--- src/rtl/arb_pkg.sv ---
// Shared types and helpers for the round-robin lock arbiter.
// Optional grant timeout is enabled by defining ARB_GRANT_TIMEOUT_EN.
package arb_pkg;

    typedef enum logic {
        ST_IDLE = 1'b0,
        ST_OWN  = 1'b1
    } arb_state_e;

    localparam int MAX_N = 64;

    function automatic int idw_of(input int n);
        return (n > 1) ? $clog2(n) : 1;
    endfunction

    function automatic int cw_of(input int cyc);
        return (cyc > 1) ? $clog2(cyc) : 1;
    endfunction

    function automatic logic [31:0] oh2idx(input logic [MAX_N-1:0] oh);
        logic [31:0] idx;
        idx = '0;
        for (int i = 0; i < MAX_N; i++) begin
            if (oh[i]) idx = idx | 32'(i);
        end
        return idx;
    endfunction

endpackage

--- src/rtl/rr_prio_pick.sv ---
// Rotating-priority picker: first set request at or after ptr, wrapping.
// Purely combinational; the arbiter registers its result.
module rr_prio_pick
    import arb_pkg::*;
#(
    parameter  int N   = 4,
    localparam int IDW = idw_of(N)
) (
    input  logic [N-1:0]   req,
    input  logic [IDW-1:0] ptr,
    output logic [N-1:0]   pick_oh,
    output logic [IDW-1:0] pick_id,
    output logic           pick_vld
);

    logic [N-1:0] w_rot;
    logic [N-1:0] w_first;
    logic         w_found;

    // Rotate so ptr lands at bit 0, take lowest one, rotate back.
    always_comb begin
        w_rot   = '0;
        w_first = '0;
        w_found = 1'b0;
        pick_oh = '0;
        for (int i = 0; i < N; i++) begin
            w_rot[i] = req[(i + int'(ptr)) % N];
        end
        for (int i = 0; i < N; i++) begin
            w_first[i] = w_rot[i] & ~w_found;
            w_found    = w_found | w_rot[i];
        end
        for (int i = 0; i < N; i++) begin
            pick_oh[(i + int'(ptr)) % N] = w_first[i];
        end
    end

    assign pick_id  = IDW'(oh2idx(MAX_N'(pick_oh)));
    assign pick_vld = |req;

endmodule

--- src/rtl/rr_lock_arbiter.sv ---
// Registered round-robin arbiter; grant is locked until the owner releases.
// Define ARB_GRANT_TIMEOUT_EN to force release after TIMEOUT_CYC held cycles.
module rr_lock_arbiter
    import arb_pkg::*;
#(
    parameter  int N           = 4,
    parameter  int TIMEOUT_CYC = 16,
    localparam int IDW         = idw_of(N)
) (
    input  logic           clk,
    input  logic           rst_n,
    input  logic [N-1:0]   req,
    input  logic           rel,
    output logic [N-1:0]   gnt,
    output logic [IDW-1:0] gnt_id,
    output logic           busy,
    output logic           timeout
);

    arb_state_e     r_state;
    logic [N-1:0]   r_gnt;
    logic [IDW-1:0] r_gnt_id;
    logic [IDW-1:0] r_ptr;

    logic           w_own;
    logic           w_force;
    logic           w_release;
    logic [IDW-1:0] w_ptr_nxt;
    logic [IDW-1:0] w_ptr_sel;
    logic [N-1:0]   w_pick_oh;
    logic [IDW-1:0] w_pick_id;
    logic           w_pick_vld;

    assign w_own     = (r_state == ST_OWN);
    assign w_ptr_nxt = (r_gnt_id == IDW'(N - 1)) ? '0
                     : r_gnt_id + IDW'(1);
    assign w_release = w_own & (rel | ~req[r_gnt_id] | w_force);
    // The release edge re-arbitrates with the already-rotated pointer.
    assign w_ptr_sel = w_own ? w_ptr_nxt : r_ptr;

    rr_prio_pick #(
        .N(N)
    ) u_pick (
        .req      (req),
        .ptr      (w_ptr_sel),
        .pick_oh  (w_pick_oh),
        .pick_id  (w_pick_id),
        .pick_vld (w_pick_vld)
    );

`ifdef ARB_GRANT_TIMEOUT_EN
    localparam int CW = cw_of(TIMEOUT_CYC);

    logic [CW-1:0] r_hold;
    logic          r_timeout;

    assign w_force = w_own & ~rel & req[r_gnt_id]
                   & (r_hold == CW'(TIMEOUT_CYC - 1));

    always_ff @(posedge clk or negedge rst_n) begin
        if (!rst_n) begin
            r_hold    <= '0;
            r_timeout <= 1'b0;
        end else begin
            r_timeout <= w_force;
            if (w_own && !w_release) begin
                r_hold <= r_hold + CW'(1);
            end else begin
                r_hold <= '0;
            end
        end
    end

    assign timeout = r_timeout;
`else
    assign w_force = 1'b0;
    assign timeout = 1'b0;
`endif

    always_ff @(posedge clk or negedge rst_n) begin
        if (!rst_n) begin
            r_state  <= ST_IDLE;
            r_gnt    <= '0;
            r_gnt_id <= '0;
            r_ptr    <= '0;
        end else begin
            unique case (r_state)
                ST_IDLE: begin
                    if (w_pick_vld) begin
                        r_state  <= ST_OWN;
                        r_gnt    <= w_pick_oh;
                        r_gnt_id <= w_pick_id;
                    end
                end
                ST_OWN: begin
                    if (w_release) begin
                        r_ptr <= w_ptr_nxt;
                        if (w_pick_vld) begin
                            r_gnt    <= w_pick_oh;
                            r_gnt_id <= w_pick_id;
                        end else begin
                            r_state  <= ST_IDLE;
                            r_gnt    <= '0;
                            r_gnt_id <= '0;
                        end
                    end
                end
            endcase
        end
    end

    assign gnt    = r_gnt;
    assign gnt_id = r_gnt_id;
    assign busy   = w_own;

endmodule

--- config.mk ---
export PLATFORM = ihp-sg13g2
export DESIGN_NAME = rr_lock_arbiter
export DESIGN_NICKNAME = d
export VERILOG_FILES = /design/src/rtl/arb_pkg.sv /design/src/rtl/rr_prio_pick.sv /design/src/rtl/rr_lock_arbiter.sv
export SDC_FILE = /design/constraint.sdc
export NUM_CORES = 1
export LEC_CHECK = 0
export ABC_AREA = 1
export BUFFER_PORTS_ARGS = -buffer_cell sg13g2_buf_2
export CAP_MARGIN = 20
export CORE_AREA = 18 18 81 84
export DETAILED_ROUTE_END_ITERATION = 6
export DIE_AREA = 0 0 99 102
export GPL_TIMING_DRIVEN = 0
export PLACE_DENSITY = 0.58
export SLEW_MARGIN = 25
export SYNTH_ARGS = -nofsm -noshare
export SYNTH_HDL_FRONTEND = slang
export SYNTH_SLANG_ARGS = --single-unit
--- constraint.sdc ---
create_clock -name clk -period 3.46 [get_ports clk]
set_input_delay 0.346 -clock clk [delete_from_list [all_inputs] [get_ports clk]]
set_output_delay 0.346 -clock clk [all_outputs]
set_load 0.03 [all_outputs]
# Word level (Yosys, flattened, before mapping)
# Index checks and enable logic that the tools add are counted.
# totals
reg_bits	9
latch_bits	0
ram_bits	0
romBits	0
in_bits	7
word_cells	86
memories	0
# classes
addsub	4
multipliers	0
div_mod_pow	0
n_lt_le_gt_ge	9
n_eq_ne	3
shifts	0
mux	40
bitwise_logic	16
n_reduce_logical	10
# ops
operator	count
$mux W1	15
$mux W2	7
$bwmux W4	3
$lt A3 B4 Y1 const B	3
$mux W4	3
$bmux W1 S2	5
$ge A3 B1 Y1 const B	3
$demux W1 S2	4
$pmux W4 S2	1
$lt A2 B3 Y1 const B	2
$reduce_or A2 Y1	3
$not A1 Y1	5
$add A2 B2 Y2 const A	2
$and A1 B1 Y1	4
$and A4 B4 Y4	1
$logic_and A1 B1 Y1	4
$ne A2 B1 Y1 const B	2
$pmux W2 S2	1
$reduce_and A2 Y1	2
$reduce_or A4 Y1	1
$and A1 B1 Y1 const A	3
$or A1 B1 Y1	3
$add A1 B2 Y2 const A	1
$add A2 B1 Y2 const B	1
3 further kinds	3

# Longest topological paths before layout
# Gate-level depths: netlist of the first run.
# logic_depth
word_depth	20
ltp_mapped	15
depth_no_buf	14

# By module
# Synthesis of the first run repeated with hierarchy kept, for this count alone.
# unflattened
hier_cells	142
area_unflattened_um2	1547.6
# modules_own_cells
module	n_inst	cells_each	area_per_inst_um2	seq_area_each_um2
rr_lock_arbiter	1	60	861.8	440.9
rr_prio_pick	1	82	685.8	0.0

# Worst setup path after synthesis of the first run
# Ideal clock, no wire load.
# synth_timing
kind	register -> register
from	reg r_gnt_id[0] (netlist: gnt_id[0])
to	reg r_gnt[3] (netlist: gnt[3])
setup_ns	0.130
arrival_ns	1.230
t_required_ns	3.330
path_slack_ns	2.099
stages_incl_launch_ff	14
n_path_buf	1
synth_period_minus_slack_ns	1.361
path_cell_list	dfrbpq_1 buf_8 inv_2 nand2_1 nand3_1 nand2_2 nand2_1 nand3_1 nand2_2 nor2_2 nand3_1 nand2_1 nand2_2 o21ai_1
# synth_between
elab_chain_len	16
word_cells_on_any_way	67
classes_between	4 x add/sub; 8 x order compare; 2 x eq/ne; 30 x mux; 15 x bitwise; 8 x reduce/logical
# synth_lines
item	line	source
start, declared	rr_lock_arbiter.sv:22	logic [IDW-1:0] r_gnt_id;
start signal, assigned	rr_lock_arbiter.sv:92	r_gnt_id <= w_pick_id;
start signal, assigned	rr_lock_arbiter.sv:100	r_gnt_id <= w_pick_id;
$add A2 B1 Y2 or $eq A2 B2 Y1 (tied branches)	rr_lock_arbiter.sv:36, rr_lock_arbiter.sv:35	
$mux W2	rr_lock_arbiter.sv:35	assign w_ptr_nxt = (r_gnt_id == IDW'(N - 1)) ? '0
$mux W2	rr_lock_arbiter.sv:39	assign w_ptr_sel = w_own ? w_ptr_nxt : r_ptr;
$add A1 B2 Y2	rr_prio_pick.sv:27, rr_prio_pick.sv:34	
$reduce_or A2 Y1 (no line)	n/a	
$and A1 B1 Y1 (no line)	n/a	
$lt A3 B4 Y1 (not written as such) or $ge A3 B1 Y1 (tied branches)	rr_prio_pick.sv:34	pick_oh[(i + int'(ptr)) % N] = w_first[i];
$logic_and A1 B1 Y1 (not written as such)	rr_prio_pick.sv:34	
$mux W1 (not written as such)	rr_prio_pick.sv:34	
$demux W1 S2	rr_prio_pick.sv:34	
$bwmux W4 (3 in a row)	rr_prio_pick.sv:34	
$mux W4	rr_lock_arbiter.sv:98	if (w_pick_vld) begin
$mux W4	rr_lock_arbiter.sv:96	if (w_release) begin
$pmux W4 S2	rr_lock_arbiter.sv:87	unique case (r_state)
end signal, assigned	rr_lock_arbiter.sv:91	r_gnt <= w_pick_oh;
end signal, assigned	rr_lock_arbiter.sv:99	r_gnt <= w_pick_oh;
end, declared	rr_lock_arbiter.sv:21	logic [N-1:0] r_gnt;
# Several ways; a longest one is shown, not always the timed one. The select of a mux whose other input is x is not followed.
# A chain may end at the register's enable or synchronous reset.

# Final worst setup path of the first run
# layout_timing
from	reg r_state (netlist: busy)
to	reg r_gnt[1] (netlist: gnt[1])
# layout_between
elab_chain_len	14
word_cells_on_any_way	62
classes_between	3 x add/sub; 8 x order compare; 2 x eq/ne; 27 x mux; 14 x bitwise; 8 x reduce/logical
# layout_lines
item	line	source
start, declared	rr_lock_arbiter.sv:20	arb_state_e r_state;
start signal, assigned	rr_lock_arbiter.sv:82	r_state <= ST_IDLE;
start signal, assigned	rr_lock_arbiter.sv:90	r_state <= ST_OWN;
start signal, assigned	rr_lock_arbiter.sv:102	r_state <= ST_IDLE;
$mux W2	rr_lock_arbiter.sv:39	
$add A1 B2 Y2	rr_prio_pick.sv:27, rr_prio_pick.sv:34	
$reduce_or A2 Y1 (no line)	n/a	
$and A1 B1 Y1 (no line)	n/a	
$lt A3 B4 Y1 (not written as such) or $ge A3 B1 Y1 (tied branches)	rr_prio_pick.sv:34	
$logic_and A1 B1 Y1 (not written as such)	rr_prio_pick.sv:34	
$mux W1 (not written as such)	rr_prio_pick.sv:34	
$demux W1 S2	rr_prio_pick.sv:34	
$bwmux W4 (3 in a row)	rr_prio_pick.sv:34	
$mux W4	rr_lock_arbiter.sv:98	
$mux W4	rr_lock_arbiter.sv:96	
$pmux W4 S2	rr_lock_arbiter.sv:87	
# Several ways; a longest one is shown, not always the timed one. The select of a mux whose other input is x is not followed.

==> results of run 1 <==
-- synth_stat cells --
master | n | area [µm²]
sg13g2_nand2_1 | 38 | 276
sg13g2_nor2_2 | 2 | 21.8
sg13g2_nor2_1 | 7 | 50.8
sg13g2_and3_1 | 1 | 12.7
sg13g2_o21ai_1 | 7 | 63.5
sg13g2_buf_1 | 1 | 7.26
sg13g2_nand4_1 | 2 | 21.8
sg13g2_dfrbpq_1 | 9 | 441
sg13g2_nor2b_2 | 1 | 12.7
sg13g2_nand2b_1 | 3 | 27.2
sg13g2_a21oi_2 | 1 | 14.5
sg13g2_nand2_2 | 7 | 76.2
sg13g2_buf_8 | 1 | 23.6
sg13g2_a221oi_1 | 1 | 14.5
sg13g2_nor3_1 | 1 | 9.07
sg13g2_tielo | 1 | 7.26
sg13g2_a21oi_1 | 4 | 36.3
sg13g2_nand3_1 | 22 | 200
sg13g2_inv_2 | 2 | 14.5
sg13g2_inv_1 | 14 | 76.2
sg13g2_xnor2_1 | 1 | 14.5
-- registers in the layout, summed over array words and instances (netlist names) --
name	count
busy	1
gnt_id	2
r_ptr	2
gnt	4
-- area by class of cell --
type / count / area share, %
plain buffers: 2 / 1.95
clock inverters: 1 / 0.343
tie cells: 1 / 0.458
multi-input cells: 98 / 53.7
flip-flops and latches: 9 / 27.8
repair buffers: 15 / 8.35
clock buffers: 3 / 1.72
inverters: 16 / 5.72
-- power breakdown --
group | internal [W] | switching (W)
Combinational | 0.000139 | 0.000265
Sequential | 0.000204 | 0.0000197
Clock | 0.0000180 | 0.0000210
Total | 0.000361 | 0.000305
-- worst min-delay path, delay by kind of cell, from the launching register on --
family          cells  cell delay, ns
buf+inv             1            0.03
compound gates      1            0.05
flops               1            0.18
-- path summary, 6_finish.rpt --
check | startpoint | endpoint | slack, ns
worst max-delay path | busy | gnt[1] | 1.91
worst max register to register | busy | gnt[1] | 1.91
max in group asynchronous | rst_n | gnt[0] | 2.82
worst min register to register | gnt[0] | gnt[0] | 0.29
min in group asynchronous | rst_n | gnt_id[1] | 0.35
worst min-delay path | gnt[0] | gnt[0] | 0.29
-- cells by family after synthesis --
logic type	Yosys count	share of synthesized area [%]
xor+xnor	1	1.02
flops	9	31.0
compound gates	13	9.07
buf+inv	18	8.56
simple gates	84	49.8
other cells	1	0.511
-- stage by stage --
step	power (W)	hold slack [ns]	instance area [µm²]	setup slack [ns]
after floorplan	0.000531	0.276	1420	2.10
final	0.000667	0.293	1590	1.91
after detailed placement	0.000628	0.288	1550	1.95
after global placement	0.000616	0.286	1540	1.95
after global routing	0.000735	0.324	1590	1.69
after CTS	0.000670	0.303	1590	1.91
-- metal layers --
layer,vias up,global-route usage (%),wire length [µm]
Metal5,-,0,0
Metal2,358,11.1,1540
Metal3,17,5.87,1140
Metal4,0,0.141,94
Metal1,450,-,-
==> out/summary.md, run 1 <==
The synthesized flop and latch total is 9. The leftover overflow at the end of global routing was 0; the total die area was 10,100 µm². The logs give 0 for the antenna violation net count after detailed routing and 2.78 mm for the final wirelength. The number of buffers and inverters on the critical path works out to 1.

For the number of slew-limit violations in the final report, the log shows 0. The total iterations of the first detailed-routing run was 4; the total area of multi-input combinational cells was 851 µm². The via count of the first global-routing pass is 848. The largest fanout of any net on the critical path works out to 8.

Leaving out fill and tap cells, the most frequent cell in the layout is sg13g2_nand2_1. The setup skew after layout is 0.00231 ns. After clock tree synthesis, the flow added hold-fix buffers numbering 0. The number of max-fanout violations in the final report is 0. Entering global routing, the biggest net connects 9 pins.

The synthesized area divided by synthesized cell count was 11.3 µm²; the insertion delay of the later-clocked pin in the worst-skew pair was 0.15 ns. In this run the core area contains 17 standard-cell rows. The count of inserted antenna diode cells was 0; the vias per cell was 5.69. The final weighted congestion in routability-driven placement was 0.450; the logic depth of the worst register-to-register path was 11. The first global-routing pass estimated 4.82 mm of wire.

The number of hold-slack violations in the final timing report was 0. Longest individual stage delay on the worst path: 0.28 ns. Count of synthesis-stage warnings from yosys: 1. The design received a total of 0 well taps at floorplan.

The number of unique standard cell types used by synthesis is 21. The type of origin of the critical path was a flip-flop. The logs give 71 for the number of design-rule violations left by the first detailed-router iteration and 35.4% for the initial core utilization. The cell that appears most often on the critical path is sg13g2_nand3_1.

After clock tree synthesis, the clock-pin slew on the worst setup and hold paths is 0.05 ns. Clock tree synthesis found a total of 9 sinks. Cells fill 39.5% of the core in the end.

The number of instances in the synthesized netlist is 126. Counting along the longest clock path gives a buffer depth of 2. Type of the most critical hold path: reg -> reg.

For the worst setup path, the data arrival time is 1.57 ns. The critical path runs through a total of 11 cells. Relative to the synthesized area, the layout overhead comes to 11.6%.

The power per cell area is 420 nW/µm². The logs give 1420 µm² for the netlist area before placement and 441 µm² for the area taken by flip-flops and latches. The run gives 4.14% as the total routing usage reported by global routing. Counting instances, the worst hold path has a depth of 2.

The number of nets handed over by synthesis was 133. In this run the tightest slew margin relative to its limit is 86.7%. For the proportion of synthesized chip area in sequential cells, the log shows 31.0%. The logs give 0.00796 V for the maximum vdd drop and 0 for the number of failing setup endpoints in the final timing report. Setup total negative slack on the finished layout was measured at 0 ns.

The initial antenna violation count was 0. TritonCTS built the clock tree. The tools report the core area as 4010 µm².

Post-CTS timing repair inserted 0 buffers for setup. The number of cells in the design after placement is 141, and the transition at the pin with the smallest max-transition slack is 0.332 ns. The tree is rooted in a sg13g2_buf_2. The deepest level of the CTS H-tree is 1. The signal on the critical path passes through nor2_1 > nor2_2 > buf_1 > nand3_1 > nand3_1 > nand2_2 > nor2_2 > nand3_1 > nand3_1 > nand2_1 > o21ai_1. Setup repair after global routing left no endpoint under its margin. For the maximum clock frequency, the log shows 646 MHz.

On the critical path the largest part of the delay comes from simple AND/OR/NAND/NOR gates. The tools report the overall via count from detail_route as 825. The endpoint kind of the worst setup timing path was a flip-flop. The number of gates given a new drive strength after cts came out at 0. The run finished with clean final reports.

The quantity of I/O buffers inserted on ports came out at 13. The tool flagged a number of max-cap violations equal to 0. The number of top-level design ports came out at 15. For this run, the post-layout net count is 153. Fill cells in the final layout number 290.

For the worst setup path, the data required time is 3.49 ns. The final routed wire length divided by cell count works out to 19.2 µm. The shortest period the worst path allows came out at 1.55 ns. The final cell count without fillers came out at 145. Measured along the x axis, the die boundary spans 99 µm. The final critical-path share of the clock period works out to 44.7%. In the layout the commonest cells are sg13g2_nand2_1 (38), sg13g2_nand3_1 (22), sg13g2_buf_2 (16), sg13g2_inv_1 (15), sg13g2_dfrbpq_1 (9). The worst setup path is of the reg -> reg kind. TritonCTS created 3 clock buffers. The HPWL reported at the end of detailed placement was 2.26 mm.

Post-route DRC violation count: 0. The total leakage power is 153 nW, and the proportion of layout cells with a drive suffix above 1 is 20.7%. The floorplan step set the die height to 102 µm.

The critical-path cell with the highest stage delay is sg13g2_dfrbpq_1.
No activity file was read; power rests on OpenSTA's default activity.
==> inputs of run 2 (changes only) <==
- clock period: 3.46 -> 1.5 ns (I/O delays scaled with it)
==> run 2 against run 1 <==
Compared with the run above: core utilization up 7.7 points; setup slack lost 1.9 ns; combinational power increased to 3.1 times the previous value; largest cell class unchanged.
==> out/summary.md, run 2 (same netlist as run 1, synthesis figures left out) <==
The run finished with clean final reports. For the leftover overflow at the end of global routing, the log shows 0 (unchanged). Part of the total power dissipated in sequential elements: 27.6% (was 33.6%).

The number of buffers and inverters on the critical path was 3 (was 1). The initial antenna violation count is 0 (unchanged). Shortest period the worst path allows: 1.48 ns (was 1.55 ns).

For the number of design-rule violations left by the first detailed-router iteration, the log shows 76 (was 71). The largest fanout of any net on the critical path was 8 (unchanged); the clock transition at the registers of the reported paths was 0.05 ns (about the same). The cell seen most often among critical-path stages is sg13g2_nand2_2 (was sg13g2_nand3_1).

Chip width: 99 µm (unchanged). Type of the most critical hold path: in -> async (was reg -> reg). The number of tap cells inserted is 0 (unchanged). Root cell of the clock tree: sg13g2_buf_2 (unchanged). The logs give 211 µm (was 94 µm) for the sum of Metal4 wire segment lengths after detailed routing and 17 (unchanged) for the total number of placement rows. The HPWL reported at the end of detailed placement is 2.26 mm (unchanged), and the count of inserted antenna diode cells is 0 (unchanged). The overall via count from detail_route was 978 (was 825).

The tools report the post-place instance area as 1550 µm² (unchanged). The relative contribution of the clock network to total power was 4.8% (was 5.9%). The logs give 67.5% (was 60.6%) for the combinational group share of total power and 1.29 mm (was 1.14 mm) for the routed wire length on Metal3. The dominant delay contributor by cell family on the critical path is simple AND/OR/NAND/NOR gates (unchanged). The vias per cell was 5.56 (was 5.69). The number of buffers added by the clock tree synthesis step came out at 3 (unchanged).

The endpoint kind of the worst setup timing path is a flip-flop (unchanged). The layout overhead on the synthesized area was 33.3% (was 11.6%); the switching share of power was 45.2% (was 45.8%). The setup skew after layout was 0.00267 ns (was 0.00231 ns); the maximum clock insertion buffer count was 2 (unchanged). TritonCTS built the clock tree. The run gives 1 (unchanged) as the deepest level of the CTS H-tree. The number of failing setup endpoints in the final timing report was 0 (unchanged). The wire length of the first global-routing pass is 5.03 mm (was 4.82 mm), and the total of hold buffers inserted after clock tree synthesis is 0 (unchanged). Post-route DRC violation count: 0 (unchanged). The number of hold-slack violations in the final timing report is 0 (unchanged), and the total die area is 10,100 µm² (unchanged).

Final critical-path share of the clock period: 98.5% (was 44.7%). The power per cell area is 994 nW/µm² (was 420 nW/µm²), and the proportion of layout cells with a drive suffix above 1 is 28.4% (was 20.7%). The count of maximum capacitance violations is 0 (unchanged). The run gives 0.00949 V (was 0.00796 V) as the maximum vdd drop.

The final routed wire length divided by cell count was 19.2 µm (about the same). Antenna violation net count after detailed routing: 0 (unchanged). The tools report the final weighted congestion in routability-driven placement as 0.450 (unchanged).

The length of routed wiring on Metal2 is 1.87 mm (was 1.54 mm), and the final core area utilization is 47.2% (was 39.5%). Most used cells in the layout excluding fill and tap cells: sg13g2_buf_1 (30), sg13g2_nand2_1 (29), sg13g2_nand3_1 (22), sg13g2_buf_2 (18), sg13g2_nand2_2 (16) (was sg13g2_nand2_1 (38), sg13g2_nand3_1 (22), sg13g2_buf_2 (16), sg13g2_inv_1 (15), sg13g2_dfrbpq_1 (9)). The logs give 0 (unchanged) for the number of slew-limit violations in the final report and 9 (unchanged) for the CTS sink count. The insertion delay of the later-clocked pin in the worst-skew pair was 0.16 ns (was 0.15 ns); the net switching power was 0.000851 W (was 0.000305 W). The total iterations of the first detailed-routing run is 4 (unchanged), and the quantity of I/O buffers inserted on ports is 13 (unchanged). The run gives -0.0146 ns (was 1.95 ns) as the worst setup slack after placement. The initial core utilization is 35.4% (unchanged), and the flip-flop count of the largest register, all copies and words added is 4 (unchanged). The maximum clock frequency was 677 MHz (was 646 MHz). Type of origin of the critical path: a flip-flop (unchanged). The final worst-path setup slack was 0.0228 ns (was 1.91 ns); the number of top-level design ports was 15 (unchanged). The startpoint-to-endpoint class of the critical path is reg -> reg (unchanged). Setup repair after global routing could not meet its margin everywhere. The tools report the number of inserted filler cells in the final layout as 268 (was 290). The remaining max-slew budget at the tightest pin was 88.5% (was 86.7%). Total routing usage reported by global routing: 4.31% (was 4.14%). The final wirelength is 3.38 mm (was 2.78 mm). The tools report the internal portion of total power as 0.00103 W (was 0.000361 W).

Critical path data required time: 1.52 ns (was 3.49 ns). Reg-to-reg critical path startpoint: gnt_id[0] (was busy). The via count of the first global-routing pass is 881 (was 848). The critical-path cell with the highest stage delay is sg13g2_dfrbpq_2 (was sg13g2_dfrbpq_1). Crit path cell chain: buf_8 > nand2_2 > inv_2 > nor2_2 > buf_8 > nand2_1 > nand2_1 > nand2_2 > nand2_2 > nor2b_2 > nand3_1 > nor2_1 > nor2_1 > nand2_1 > nand2_2 > o21ai_1 (was nor2_1 > nor2_2 > buf_1 > nand3_1 > nand3_1 > nand2_2 > nor2_2 > nand3_1 > nand3_1 > nand2_1 > o21ai_1). Transition at the pin with the smallest max-transition slack: 0.289 ns (was 0.332 ns).

The area taken by flip-flops and latches was 446 µm² (was 441 µm²); the longest individual stage delay on the worst path was 0.20 ns (was 0.28 ns). For the final net count, the log shows 184 (was 153). The final worst hold slack came out at 0.157 ns (was 0.293 ns). The tools report the launch point of the critical path as gnt_id[0] (was busy).

The run gives 1890 µm² (was 1590 µm²) as the finished layout cell area. The logs give 1.50 ns (was 1.57 ns) for the arrival time at the worst endpoint and 139 nW (was 153 nW) for the total leakage power. Largest net degree at the start of global routing: 9 (unchanged). The total area of multi-input combinational cells is 902 µm² (was 851 µm²).

Height of the die: 102 µm (unchanged). Commonest non-fill, non-tap cell in the layout: sg13g2_buf_1 (was sg13g2_nand2_1). The number of max-fanout violations in the final report was 0 (unchanged). Core area: 4010 µm² (unchanged).
[run 2: cell types whose count changed in the layout (fill, tap and decap cells not counted), moves of 2 or more]
cell             previous run  this run
sg13g2_dfrbpq_2             0         3
sg13g2_dfrbpq_1             9         6
sg13g2_nand2_1             38        29
sg13g2_nand2_2              7        16
sg13g2_nor2_1               7         4
sg13g2_nor2_2               2         5
sg13g2_buf_1                3        30
sg13g2_buf_2               16        18
[run 2: final timing paths]
kind / to / slack (ns) / cells past startpoint
max: gnt[2] / 0.02 / 16
min: gnt_id[1] / 0.16 / 1
max reg2reg: gnt[2] / 0.02 / 16
min reg2reg: gnt[0] / 0.29 / 2
max in group asynchronous: gnt[0] / 1.06 / 2
min in group clk: busy / 0.23 / 3
[run 2: power groups by stage]
| stage | Sequential (W) | Combinational [W] | Clock, W |
|---|---|---|---|
| floorplan | 0.000572 | 0.000654 | 0 |
| global placement | 0.000518 | 0.000903 | 0 |
| detailed placement | 0.000521 | 0.000928 | 0 |
| CTS | 0.000518 | 0.000969 | 0.0000939 |
| global route | 0.000532 | 0.00141 | 0.000101 |
| finish | 0.000520 | 0.00127 | 0.0000910 |
[run 2: per-layer routing]
| metal | global-route usage (%) | up-vias | part of all wire, % |
|---|---|---|---|
| Metal1 | - | 513 | - |
| Metal2 | 11.8 | 417 | 55 |
| Metal3 | 5.91 | 48 | 38 |
| Metal4 | 0.141 | 0 | 6.3 |
| Metal5 | 0 | - | 0 |
[run 2: timing repair]
item                       CTS  global route
setup buffers                6            25
setup endpoints to repair    6             6
gates resized for setup      1            19
pin swaps                    3            19
[run 2: through the flow]
stage	setup TNS, ns	power (W)	instances
after detailed placement	-0.0500	0.00145	141
after CTS	0	0.00158	151
after global routing	-0.499	0.00204	176
after global placement	-0.00730	0.00142	139
final	0	0.00188	176
after floorplan	0	0.00123	126
[run 2: layout make-up]
type / count / area share [%]
Buffer: 2 / 1.63
Timing Repair Buffer: 46 / 20.3
Inverter: 16 / 4.79
Sequential cell: 9 / 23.6
Multi-Input combinational cell: 98 / 47.6
Clock buffer: 3 / 1.44
Tie cell: 1 / 0.383
Clock inverter: 1 / 0.287
